### src/rtl/adder_rr_arbiter.sv
// Round-robin arbiter sharing one pipelined adder between NUM_REQ requesters.
// Each issued operation carries its requester ID down a tag pipe that lines up with the adder result.
module adder_rr_arbiter #(
  parameter int NUM_REQ   = 4,
  parameter int WIDTH     = 16,
  parameter int ADDER_LAT = 1,
  parameter int IDW       = $clog2(NUM_REQ)
) (
  input  logic                       clk,
  input  logic                       rst,
  input  logic                       en,
  input  logic [NUM_REQ-1:0]         req,
  input  logic [NUM_REQ*WIDTH-1:0]   req_a,
  input  logic [NUM_REQ*WIDTH-1:0]   req_b,
  output logic [NUM_REQ-1:0]         gnt,
  output logic [WIDTH-1:0]           add_a,
  output logic [WIDTH-1:0]           add_b,
  output logic                       add_valid,
  input  logic [WIDTH:0]             add_sum,
  output logic                       rsp_valid,
  output logic [IDW-1:0]             rsp_id,
  output logic [WIDTH:0]             rsp_sum,
  output logic                       busy
);

  logic [IDW-1:0]                 r_ptr;
  logic [WIDTH-1:0]               r_add_a, r_add_b;
  logic [ADDER_LAT:0]             r_vld_pipe;
  logic [ADDER_LAT:0][IDW-1:0]    r_id_pipe;

  logic                           w_hit;
  logic [IDW-1:0]                 w_win, w_cand, w_ptr_nxt;
  logic [NUM_REQ-1:0]             w_gnt;
  logic [WIDTH-1:0]               w_sel_a, w_sel_b;
  int                             w_idx;

  // Scan offsets high to low so the lowest offset from ptr is the last, winning write.
  always_comb begin
    w_hit  = 1'b0;
    w_win  = '0;
    w_cand = '0;
    w_idx  = 0;
    for (int k = NUM_REQ - 1; k >= 0; k--) begin
      w_idx  = (int'(r_ptr) + k) % NUM_REQ;
      w_cand = IDW'(w_idx);
      if (req[w_cand]) begin
        w_hit = 1'b1;
        w_win = w_cand;
      end
    end
    w_hit = w_hit & en & ~rst;
    w_gnt = '0;
    if (w_hit) w_gnt[w_win] = 1'b1;
  end

  assign w_ptr_nxt = (w_win == IDW'(NUM_REQ - 1)) ? '0 : w_win + IDW'(1);
  assign w_sel_a   = req_a[w_win*WIDTH +: WIDTH];
  assign w_sel_b   = req_b[w_win*WIDTH +: WIDTH];

  always_ff @(posedge clk) begin
    if (rst) begin
      r_ptr      <= '0;
      r_add_a    <= '0;
      r_add_b    <= '0;
      r_vld_pipe <= '0;
      r_id_pipe  <= '0;
    end else begin
      r_vld_pipe[0] <= w_hit;
      r_id_pipe[0]  <= w_hit ? w_win : '0;
      if (w_hit) begin
        r_ptr   <= w_ptr_nxt;
        r_add_a <= w_sel_a;
        r_add_b <= w_sel_b;
      end
      for (int k = 1; k <= ADDER_LAT; k++) begin
        r_vld_pipe[k] <= r_vld_pipe[k-1];
        r_id_pipe[k]  <= r_id_pipe[k-1];
      end
    end
  end

  assign gnt       = w_gnt;
  assign add_a     = r_add_a;
  assign add_b     = r_add_b;
  assign add_valid = r_vld_pipe[0];
  assign rsp_valid = r_vld_pipe[ADDER_LAT];
  assign rsp_id    = r_id_pipe[ADDER_LAT];
  assign rsp_sum   = add_sum;
  assign busy      = |r_vld_pipe;

endmodule
### config.mk
export PLATFORM = asap7
export DESIGN_NAME = adder_rr_arbiter
export DESIGN_NICKNAME = d
export VERILOG_FILES = /design/src/rtl/adder_rr_arbiter.sv
export SDC_FILE = /design/constraint.sdc
export NUM_CORES = 1
export LEC_CHECK = 0
export BUFFER_PORTS_ARGS = -buffer_cell BUFx2_ASAP7_75t_R
export CORE_ASPECT_RATIO = 0.5
export CORE_MARGIN = 0.5
export CORE_UTILIZATION = 25
export CORNER = TC
export CTS_CLUSTER_DIAMETER = 20
export CTS_CLUSTER_SIZE = 8
export DETAILED_ROUTE_END_ITERATION = 8
export HOLD_SLACK_MARGIN = 8.0
export PLACE_DENSITY_LB_ADDON = 0.05
export SLEW_MARGIN = 20
export SYNTH_ARGS = -nofsm -noshare
export SYNTH_HDL_FRONTEND = slang
export SYNTH_SLANG_ARGS = --single-unit
### constraint.sdc
# times in ps, capacitances in fF
create_clock -name clk -period 434 [get_ports clk]
set_input_delay 21.7 -clock clk [delete_from_list [all_inputs] [get_ports clk]]
set_output_delay 21.7 -clock clk [all_outputs]
set_load 3 [all_outputs]
* After elaboration in Yosys (flattened, before gate mapping)
Index checks and enable logic that the tools add are counted.
Storage, ports and cells: register bits after elaboration 40
Operators by class: equal/unequal tests 1, multiplexer cells 20, add/subtract/negate cells 4, magnitude comparators 6, reduce and logical (&&, ||, !) cells 3, bitwise operators 4, shifts and indexed selects 2
Operators with widths (count):
- variable part select 64 x 7 -> 16 bit | 2
- < comparator 2 x 3 -> 1 bit, second input constant | 5
- two-way mux 2 bit | 5
- two-way mux 1 bit | 9
- binary-select mux 1 bit (select 2 bit) | 4
- adder 2 x 1 -> 2 bit, second input constant | 2
- adder 2 bit, second input constant | 2
- two-way mux 4 bit | 1
- OR reduction 2 bit | 2
- bitwise AND 1 bit | 2
- demux 1 bit (select 2 bit) | 1
- equality test 2 bit, second input constant | 1
- >= comparator 2 x 1 -> 1 bit, second input constant | 1
- NOT 1 bit | 2
- logical AND 1 bit | 1

* Longest topological paths before layout
Gate-level depths: netlist (run 1).
word-level depth 12, mapped depth 8, depth with buffers taken out 7

* Worst setup path before layout (run 1)
Ideal clock, no wire load.
path kind reg-to-reg, start point register r_ptr[1], end point register r_add_a[9] (netlist: add_a[9]), data required time 413.9 ps, library setup time 20.1 ps, stages on the path, launching flop included 8, clock period less this slack 272.3 ps, arrival time 252.2 ps, slack 161.7 ps, cell sequence DFFHQNx1 -> AND2x2 -> AO21x1 -> AOI221x1 -> BUFx6f -> AND3x1 -> BUFx2 -> AO222x2
Between the ends: longest elaborated chain between the ends 9, elaborated cells between the ends (all ways) 22, classes of those cells add/sub: 3; shift: 1; mux: 16; bitwise: 2
Ends and longest elaborated chain:
- start: declaration | line 26 | logic [IDW-1:0] r_ptr;
- start signal: assignment | line 71 | r_ptr <= w_ptr_nxt;
- branches (longest 9 deep; another with adder 2 bit)
- end signal: assignment | line 72 | r_add_a <= w_sel_a;
- end: declaration | line 27 | logic [WIDTH-1:0] r_add_a, r_add_b;
Several ways; the timed one is not identified. The select of a mux whose other input is x is not followed. A chain may end at the register's enable or synchronous reset.

* Worst setup path after layout (run 1)
start point register r_ptr[1], end point output port gnt[3]
Between the ends: longest elaborated chain between the ends 12, elaborated cells between the ends (all ways) 27, classes of those cells add/sub: 3; order compare: 2; mux: 19; bitwise: 2; reduce/logical: 1
Ends and longest elaborated chain:
- adder 2 bit | line 44 | w_idx = (int'(r_ptr) + k) % NUM_REQ;
- binary-select mux 1 bit (select 2 bit) | line 46 | if (req[w_cand]) begin
- two-way mux 1 bit (implied by the code) | line 46
- two-way mux 2 bit (4 in series) | line 46
- < comparator 2 x 3 -> 1 bit (implied by the code) or >= comparator 2 x 1 -> 1 bit (tied branches) | line 53 | if (w_hit) w_gnt[w_win] = 1'b1;
- logical AND 1 bit (implied by the code) | line 53
- two-way mux 1 bit (implied by the code) | line 53
- demux 1 bit (select 2 bit) | line 53
- two-way mux 4 bit * | line 53
- end: declaration | line 15 | output logic [NUM_REQ-1:0] gnt,
Mark *: on every way between the ends. The rest lies on a longest branch, timed or not. The select of a mux whose other input is x is not followed.

==> results.json, run 1 <==
{
  "outcome": "finished, final reports clean",
  "end_kind": "primary output",
  "wire_per_inst_um": 1.930,
  "place_hpwl_um": 863.5,
  "worstReg2RegStart": "r_ptr[1]",
  "finalWirelength_mm": 1.154,
  "postCtsSetupRepairBufs": 0,
  "power_density_mw_per_mm2": 6292,
  "syn-num-nets": 494,
  "grt_pass1_vias": 3826,
  "period_needed_ps": 350.0,
  "gp_congestion": 0.5466,
  "drt-pass1-iter-count": 4,
  "root_buffer": "BUFx4",
  "fin_crit_sh_pct": 80.64,
  "ios": 210,
  "cts_buffers": 5,
  "synth_cell_types": 24,
  "critPathLaunch": "r_ptr[1]",
  "synth.ff_latch_count": 40,
  "hold_start": "req_a[23]",
  "clock_latency_ps": 57,
  "rsz0062_at_grt": "no",
  "fin_skew_ps": 3.253,
  "cts_buffer_depth": 2,
  "grt-ovfl-total": 0,
  "r2r-end": "add_b[8]",
  "clkSlewWorstSetupHoldPaths_ps": 25,
  "cts_tree": "built",
  "max-slew-margin-rel_pct": 67.12,
  "start_kind": "flop",
  "core-area_um2": 152.6,
  "yosys_warnings": 1,
  "ir_drop_uv": 1157,
  "drc": 0,
  "grt_usage_pct": 7.594,
  "htree_levels": 2,
  "grt_pass1_wl_mm": 1.762,
  "die_y_um": 9.850,
  "initial_utilization_pct": 25.67,
  "instances_no_fill": 598,
  "path_max_fanout": 29,
  "hold_depth": 3,
  "critical_path_arrival_ps": 328,
  "ant_nets": 0,
  "dp_slack_ps": 116.3,
  "area_growth_pct": 40.47,
  "die_x_um": 18.70,
  "numPortBuffers": 175,
  "p_leak_uw": 0.04961,
  "fin_nets": 686,
  "synthCells": 342,
  "drive_gt1_share_pct": 64.98,
  "dp.cells": 543,
  "cts_sinks": 40,
  "synth.avg_cell_area_um2": 0.1145,
  "reg2reg_depth": 8,
  "tightest_slew_ps": 105.2,
  "seq_area_frac_synth_pct": 29.78,
  "via_per_inst": 6.487,
  "drv_cap": 0,
  "fmax_mhz": 2858,
  "crit_required_ps": 412,
  "r2r_slack_ps": 113,
  "finalSetupViolations": 0,
  "fp-row-count": 32,
  "finalWorstSetupSlack_ps": 84.04,
  "finalPower_uw": 346.1,
  "n_antenna_cell": 0,
  "num_vias": 3879,
  "min_path_type": "input pin to flop",
  "min_to": "add_a[7]",
  "fin_tns_setup_ps": 0,
  "synth_area_um2": 39.16,
  "drt_iter0_drc": 72,
  "slew_violations": 0,
  "path_class": "flop to primary output",
  "hold_viol": 0,
  "grt_max_degree": 30,
  "die-area_um2": 184.2
}
==> area by class of cell <==
class | count | area (um2)
Fill cell | 825 | 97.55
Sequential cell | 40 | 11.66
Inverter | 42 | 1.866
Tap cell | 64 | 1.866
Multi-Input combinational cell | 215 | 21.96
Timing Repair Buffer | 230 | 16.87
Clock buffer | 7 | 0.7873
==> power by group <==
group / switching (uW) / leakage [uW] / total (uW) / internal, uW
registers: 5.24 / 0.00897 / 131 / 125
clock network: 37.1 / 0.000972 / 70.0 / 32.8
logic: 66.0 / 0.0397 / 145 / 79.3
==> registers in the layout, summed over array words and instances, names as in the netlist <==
signal,count
r_vld_pipe,2
add_b,16
add_a,16
rsp_id,2
r_ptr,2
r_id_pipe,2
==> kinds of logic after synthesis <==
group,after synthesis,synth area share (%)
AO/OA/AOI/OAI,109,31.53
buffers and inverters,87,14.15
XOR/XNOR,1,0.4095
flip-flops,40,29.78
AND/OR/NAND/NOR,105,24.13
==> layout by cell type, fill, tap and decap left out <==
cell type and instances:
AND2x2 69, AND2x4 1, AND3x1 5, AND4x1 10, AO21x1 53, AO221x1 15, AO222x2 15, AOI21x1 3
AOI221x1 1, BUFx10 1, BUFx2 224, BUFx3 7, BUFx4 5, DFFHQNx1 40, INVx1 41, INVx3 1
NAND2x1 4, NOR2x1 10, OA211x2 6, OA21x2 15, OAI21x1 1, OR2x2 2, OR4x1 4, XNOR2x2 1
==> per-layer routing <==
metal | routed length, um | track usage, %
M6 | 0 | 0
M3 | 478 | 13.84
M7 | 0 | 0
M2 | 457 | 16.48
M5 | 70 | 2.674
M4 | 147 | 4.353
==> cell usage after synthesis <==
| library cell | count | area [um2] |
|---|---|---|
| AND2x2 | 69 | 6.036 |
| AO21x1 | 53 | 4.636 |
| INVx1 | 41 | 1.793 |
| DFFHQNx1 | 40 | 11.66 |
| BUFx2 | 32 | 2.333 |
| AO221x1 | 15 | 2.187 |
| AO222x2 | 15 | 2.624 |
| OA21x2 | 15 | 1.531 |
| AND4x1 | 10 | 1.021 |
| NOR2x1 | 10 | 0.8748 |
| BUFx3 | 9 | 0.7873 |
| OA211x2 | 6 | 0.6998 |
| AND3x1 | 5 | 0.4374 |
| NAND2x1 | 4 | 0.3499 |
| OR4x1 | 4 | 0.4082 |
| AOI21x1 | 3 | 0.3499 |
| BUFx6f | 3 | 0.4374 |
| OR2x2 | 2 | 0.1750 |
| AND2x4 | 1 | 0.1458 |
| AOI221x1 | 1 | 0.2041 |
| BUFx4f | 1 | 0.1166 |
| INVx3 | 1 | 0.07290 |
| OAI21x1 | 1 | 0.1166 |
| XNOR2x2 | 1 | 0.1604 |
==> worst max-delay path, cell delays in order (launching register included) <==
cell	delay (ps)
DFFHQNx1	67
AND2x2	30
AO21x1	25
AOI221x1	20
BUFx3	47
AND3x1	47
BUFx2	30
==> through the flow <==
stage               util (%)  hold slack (ps)  area (um2)
floorplan                  -            38.56       39.16
global placement       33.25            43.46       50.72
detailed placement     33.25            43.46       50.72
CTS                    35.24            8.080       53.77
global route           36.06            8.030       55.01
finish                 36.06            9.450       55.01
==> worst max-delay path by stage <==
stage	slack, ps	endpoint	depth (start not counted)
final	84	gnt[3]	6
after CTS	80	gnt[3]	6
after global placement	118	add_a[3]	7
after floorplan	162	add_a[9]	7
after detailed placement	116	add_a[3]	7
after global routing	69	gnt[3]	6
==> repair_timing <==
item                                   in CTS  in global routing
gates resized for setup                     0                  0
hold buffers                               31                 17
endpoints found under the hold margin      27                 16
(Power assumes the default switching activity.)
==> run 2, diff against run 1 <==
Settings changed: ABC_AREA from default to 1.
Clock period 434 ps to 285 ps, I/O delays scaled along.
==> run 2 against run 1 <==
Against the previous run:
- the flow now finishes with violations (negative setup slack)
- clock skew fell by 0.95 ps
- clock-buffer cell count did not move
- cell count rose by 63%
- wire length rose by 53%
- global-route usage rose by 0.99 points
- critical path depth rose by 6
- non-clock buffer count rose by 211
- synthesized cell count rose by 47%
- largest power group unchanged
- first-iteration DRC count fell by 43%
- area after synthesis rose by 42%
- design area rose by 65%
==> results.json, run 2 <==
{
  "dr_wl_m3_um": 824,
  "crit_required_ps": 271,
  "slowest_delay_ps": 55,
  "synth_flop_cell": "DFFHQNx1",
  "grt_usage_pct": 8.585,
  "p_int_uw": 601.3,
  "drt-pass1-iter-count": 3,
  "final_area_um2": 90.99,
  "ant_nets": 0,
  "pwr-share-comb_pct": 64.2,
  "synth_area_leader_cell": "DFFHQNx1",
  "numPortBuffers": 175,
  "path_cells": "BUFx6f > INVx6 > NAND2x2 > NAND2x1 > INVx1 > AND2x4 > AOI21x1 > NOR2x2 > NOR2x2 > BUFx6f > AND3x4 > BUFx6f",
  "drt_iter0_drc": 41,
  "start_kind": "flop",
  "cts_sinks": 40,
  "finalSetupViolations": 40,
  "die_y_um": 11.54,
  "finalWorstSetupSlack_ps": -75.02,
  "outcome": "complete, but fails checks",
  "tightest_slew_ps": 92.23,
  "synth.avg_cell_area_um2": 0.1107,
  "core-area_um2": 215.5,
  "min_to": "add_b[15]",
  "timing.hold.ws_ps": 8.475,
  "root_buffer": "BUFx4",
  "area_growth_pct": 63.72,
  "n_antenna_cell": 0,
  "dp.cells": 761,
  "fmax_mhz": 2778,
  "layout_commonest_cell": "BUFx2",
  "p_leak_uw": 0.08284,
  "worstReg2RegStart": "r_ptr[0]",
  "hold_start": "req_b[31]",
  "grt_pass1_vias": 5822,
  "place_area_um2": 72.14,
  "die-area_um2": 254.9,
  "max-slew-margin-rel_pct": 71.18,
  "synth_top_cells_by_count": "79 x INVx1, 77 x AOI21x1, 55 x OAI21x1",
  "synth_area_um2": 55.58,
  "drive_gt1_share_pct": 53.96,
  "syn-num-nets": 654,
  "hold_depth": 6,
  "grt_max_degree": 25,
  "yosysMostFrequentCell": "INVx1",
  "crit_buf_inv": 5,
  "fillCellCount": 1207,
  "rsz0062_at_grt": "yes",
  "ios": 210,
  "die_x_um": 22.09,
  "seqPwrFrac_pct": 21.8,
  "power_density_mw_per_mm2": 11250,
  "synthCells": 502,
  "period_needed_ps": 360.0,
  "ys_async_sr_fraction_pct": 0,
  "p_sw_share_pct": 41.24,
  "path_delay_family": "simple AND/OR/NAND/NOR gates",
  "synth_cell_types": 28,
  "r2r-end": "add_a[9]",
  "cp_common_cell": "BUFx6f",
  "cts_buffer_depth": 2,
  "cts_tree": "built",
  "hold_viol": 0,
  "p_sw_uw": 422.1,
  "critical_path_arrival_ps": 346,
  "fin_skew_ps": 2.306,
  "synth.ff_latch_count": 40,
  "yosys_warnings": 1,
  "fin_nets": 1049,
  "clkPwrFrac_pct": 14.0,
  "fp-row-count": 38,
  "htree_levels": 2,
  "crit_slowest_cell": "DFFHQNx1",
  "slew_violations": 0,
  "num_vias": 5768,
  "fin_tns_setup_ps": -1921,
  "initial_utilization_pct": 25.79,
  "final_cell_mix": "359 x BUFx2, 77 x INVx1, 77 x AOI21x1",
  "end_kind": "primary output",
  "drc": 0,
  "gp_congestion": 0.5495,
  "place_hpwl_mm": 1.322,
  "instances_no_fill": 973,
  "fin_crit_sh_pct": 126.3,
  "violations": "negative setup slack",
  "clkSlewWorstSetupHoldPaths_ps": 27,
  "regArea_um2": 11.68,
  "path_max_fanout": 8,
  "min_path_type": "input pin to flop",
  "cts_buffers": 5,
  "fin_util_pct": 42.22,
  "via_per_inst": 5.928,
  "wl_m2_um": 773,
  "ir_drop_uv": 3198,
  "multi_input_area_um2": 35.94,
  "grt_pass1_wl_mm": 2.753,
  "drv_cap": 0,
  "synth_top_area_share_pct": 20.99,
  "grt-ovfl-total": 0,
  "seq_area_frac_synth_pct": 20.99,
  "finalWirelength_mm": 1.769,
  "r2r_slack_ps": -56,
  "route.m4.wl_um": 110,
  "clock_latency_ps": 58,
  "wire_per_inst_um": 1.818,
  "synthTopCellsByArea": "DFFHQNx1 21%, AOI21x1 16%, OAI21x1 12%",
  "path_class": "flop to primary output",
  "reg2reg_depth": 15
}
run 2: changes by cell type in the layout (fill, tap and decap cells not counted), moves of 45 or more:
cell	before	now
BUFx2	224	359
AOI21x1	3	77
BUFx3	7	53
NAND2x1	4	49
OAI21x1	1	55
AND2x2	69	10
run 2: worst max-delay path by stage:
stage                      endpoint      from  slack (ps)  depth (start not counted)
after floorplan            add_a[5]  r_ptr[0]         -29                         13
after global placement    add_b[14]  r_ptr[0]         -43                         13
after detailed placement     gnt[2]  r_ptr[0]         -40                         12
after CTS                    gnt[3]  r_ptr[0]         -78                         12
after global routing         gnt[2]  r_ptr[0]         -89                         12
final                        gnt[3]  r_ptr[0]         -75                         12
run 2: cell type report:
cell class	instances	area share, %
Clock buffer	7	1.266
Inverter	81	4.054
Multi-Input combinational cell	328	39.50
Sequential cell	40	12.83
Tap cell	76	2.436
Timing Repair Buffer	441	39.91
run 2: worst reg2reg max path, delay by kind of cell (launching register included):
kind	cells	stage delay (ps)
buffers and inverters	6	123
AND/OR/NAND/NOR	5	83
flip-flops	1	55
AO/OA/AOI/OAI	4	75
run 2: timing repair:
action	CTS	global route
setup buffers	15	3
pin swaps	35	12
resized for setup	40	14
hold buffers	159	29
gates cloned	3	1
hold endpoints to repair	32	27
setup endpoints to repair	39	40
run 2: per-stage QoR:
| step | total power (uW) | worst slack, ps |
|---|---|---|
| after global routing | 1068 | -88.69 |
| after CTS | 1018 | -78.18 |
| after global placement | 776.7 | -42.67 |
| after detailed placement | 775.9 | -40.27 |
| after floorplan | 647.2 | -28.66 |
| final | 1024 | -75.02 |
run 2: power groups by stage:
stage               clock, uW  sequential [uW]  combinational [uW]
global route              153              225                 690
detailed placement          0              231                 545
floorplan                   0              228                 419
global placement            0              231                 546
finish                    143              223                 657
CTS                       148              223                 647
run 2: logic make-up (layout without fill, tap and decap cells):
group / count (synthesis) / in the layout / synth area share, %
xor+xnor: 2 / 2 / 0.6034
simple gates: 178 / 178 / 32.35
flops: 40 / 40 / 20.99
compound gates: 148 / 148 / 30.77
buf+inv: 134 / 529 / 15.29
run 2: layer usage:
metal	global-route usage, %	share of wire, %	vias up
M1	-	-	2381
M2	20.42	44	2964
M3	17.08	47	281
M4	2.353	6.2	134
M5	1.742	3.3	8
M6	0.1001	0.057	0
M7	0	0	-
==> run 3, diff against run 2 <==
Settings changed: ABC_AREA 1 to default.
==> run 3 against run 2 <==
Against the previous run:
- hold slack better by 3.6 ps
- the flow still finishes with violations (negative setup slack)
- critical path type is now flop to flop
- first-iteration DRC count increased to 2.7 times the previous value
- largest power group unchanged
- utilization down 3.3 points
- setup slack better by 70 ps
- critical path depth is 4 lower
- clock skew grew 0.55 ps
==> results.json, run 3 (synthesized netlist as in run 1, its figures left out) <==
{
  "outcome": "complete, but fails checks",
  "violations": "negative setup slack",
  "initial_utilization_pct": 25.67,
  "root_buffer": "BUFx4",
  "ir_drop_uv": 1995,
  "fin_tns_setup_ps": -44.84,
  "fmax_mhz": 3448,
  "hold_depth": 4,
  "die_x_um": 18.70,
  "finalWirelength_mm": 1.232,
  "n_antenna_cell": 0,
  "timing.hold.ws_ps": 12.03,
  "fillCellCount": 829,
  "clock_latency_ps": 57,
  "critical_path_arrival_ps": 345,
  "die-area_um2": 184.2,
  "clkSlewWorstSetupHoldPaths_ps": 24,
  "wl_m2_um": 519,
  "cts_tree": "built",
  "fin_nets": 721,
  "fp-row-count": 32,
  "end_kind": "flop",
  "path_class": "flop to flop",
  "max-slew-margin-rel_pct": 72.48,
  "fin_skew_ps": 2.856,
  "drive_gt1_share_pct": 67.49,
  "min_path_type": "input pin to flop",
  "p_leak_uw": 0.05570,
  "layout_commonest_cell": "BUFx2",
  "dr_wl_m3_um": 517,
  "htree_levels": 2,
  "power_density_mw_per_mm2": 9409,
  "drt-pass1-iter-count": 4,
  "slew_violations": 0,
  "final_cell_mix": "230 x BUFx2, 67 x AND2x2, 53 x AO21x1",
  "cts_sinks": 40,
  "rsz0062_at_grt": "yes",
  "area_growth_pct": 51.56,
  "final_area_um2": 59.36,
  "instances_no_fill": 633,
  "crit_required_ps": 340,
  "wire_per_inst_um": 1.946,
  "route.m4.wl_um": 124,
  "gp_congestion": 0.5422,
  "num_vias": 4007,
  "place_hpwl_um": 876.3,
  "grt_pass1_vias": 4059,
  "fin_crit_sh_pct": 101.8,
  "drt_iter0_drc": 112,
  "grt_max_degree": 23,
  "dp_slack_ps": 10.18,
  "cts_buffer_depth": 2,
  "path_max_fanout": 15,
  "drc": 0,
  "ios": 210,
  "grt_pass1_wl_mm": 1.893,
  "numPortBuffers": 175,
  "grt_usage_pct": 8.205,
  "grt-ovfl-total": 0,
  "finalWorstSetupSlack_ps": -5.008,
  "drv_cap": 0,
  "dp.cells": 551,
  "tightest_slew_ps": 88.08,
  "cts_buffers": 5,
  "reg2reg_depth": 8,
  "core-area_um2": 152.6,
  "finalSetupViolations": 16,
  "ant_nets": 0,
  "hold_viol": 0,
  "die_y_um": 9.850,
  "place_area_um2": 51.60,
  "period_needed_ps": 290.0,
  "via_per_inst": 6.330,
  "start_kind": "flop"
}
==> run 3: final timing paths <==
path | slack, ps | startpoint | endpoint
min | 12 | req_b[52] | add_b[4]
max | -5 | r_ptr[1] | add_a[11]
max reg2reg | -5 | r_ptr[1] | add_a[11]
min reg2reg | 49 | r_id_pipe[1] | rsp_id[1]
==> run 3: critical path, stage by stage (launching register included) <==
cell      delay [ps]
DFFHQNx1          60
BUFx3             24
AND3x1            28
AOI221x1          22
BUFx3             35
BUFx12f           24
AND2x2            20
OR4x1             36
OA211x2           35
==> run 3: stage by stage <==
| step | power (uW) | util [%] |
|---|---|---|
| global placement | 425.0 | 33.82 |
| detailed placement | 423.8 | 33.82 |
| finish | 558.5 | 38.90 |
| floorplan | 367.3 | - |
| global route | 581.6 | 38.90 |
| CTS | 556.1 | 38.43 |
==> run 3: what timing repair did <==
item                                   4_1_cts  5_1_grt
endpoints found under the hold margin       35        0
pin swaps                                    7        6
gates cloned                                 2        1
gates resized for setup                     21       12
setup buffers                               12        1
hold buffers                                59        0
setup endpoints to repair                    4       31
==> run 3: area by class of cell <==
type / count / area [um2] / area share, %
Multi-Input combinational cell: 215 / 22.31 / 37.58
Timing Repair Buffer: 265 / 20.91 / 35.22
Sequential cell: 40 / 11.66 / 19.65
Inverter: 42 / 1.866 / 3.144
Tap cell: 64 / 1.866 / 3.144
Clock buffer: 7 / 0.7436 / 1.253
==> run 3: power by group <==
part	switching (uW)	internal, uW
sequential	7.49	191
combinational	110	148
clock	57.1	44.7
==> run 3: routing by layer <==
metal  track usage, %  vias to the layer above  share of wire [%]
M1                  -                     1616                  -
M4              3.318                      132                 10
M6                  0                        0                  0
M5              2.789                        2                5.7
M3              15.23                      268                 42
M2              18.82                     1989                 42
M7                  0                        -                  0
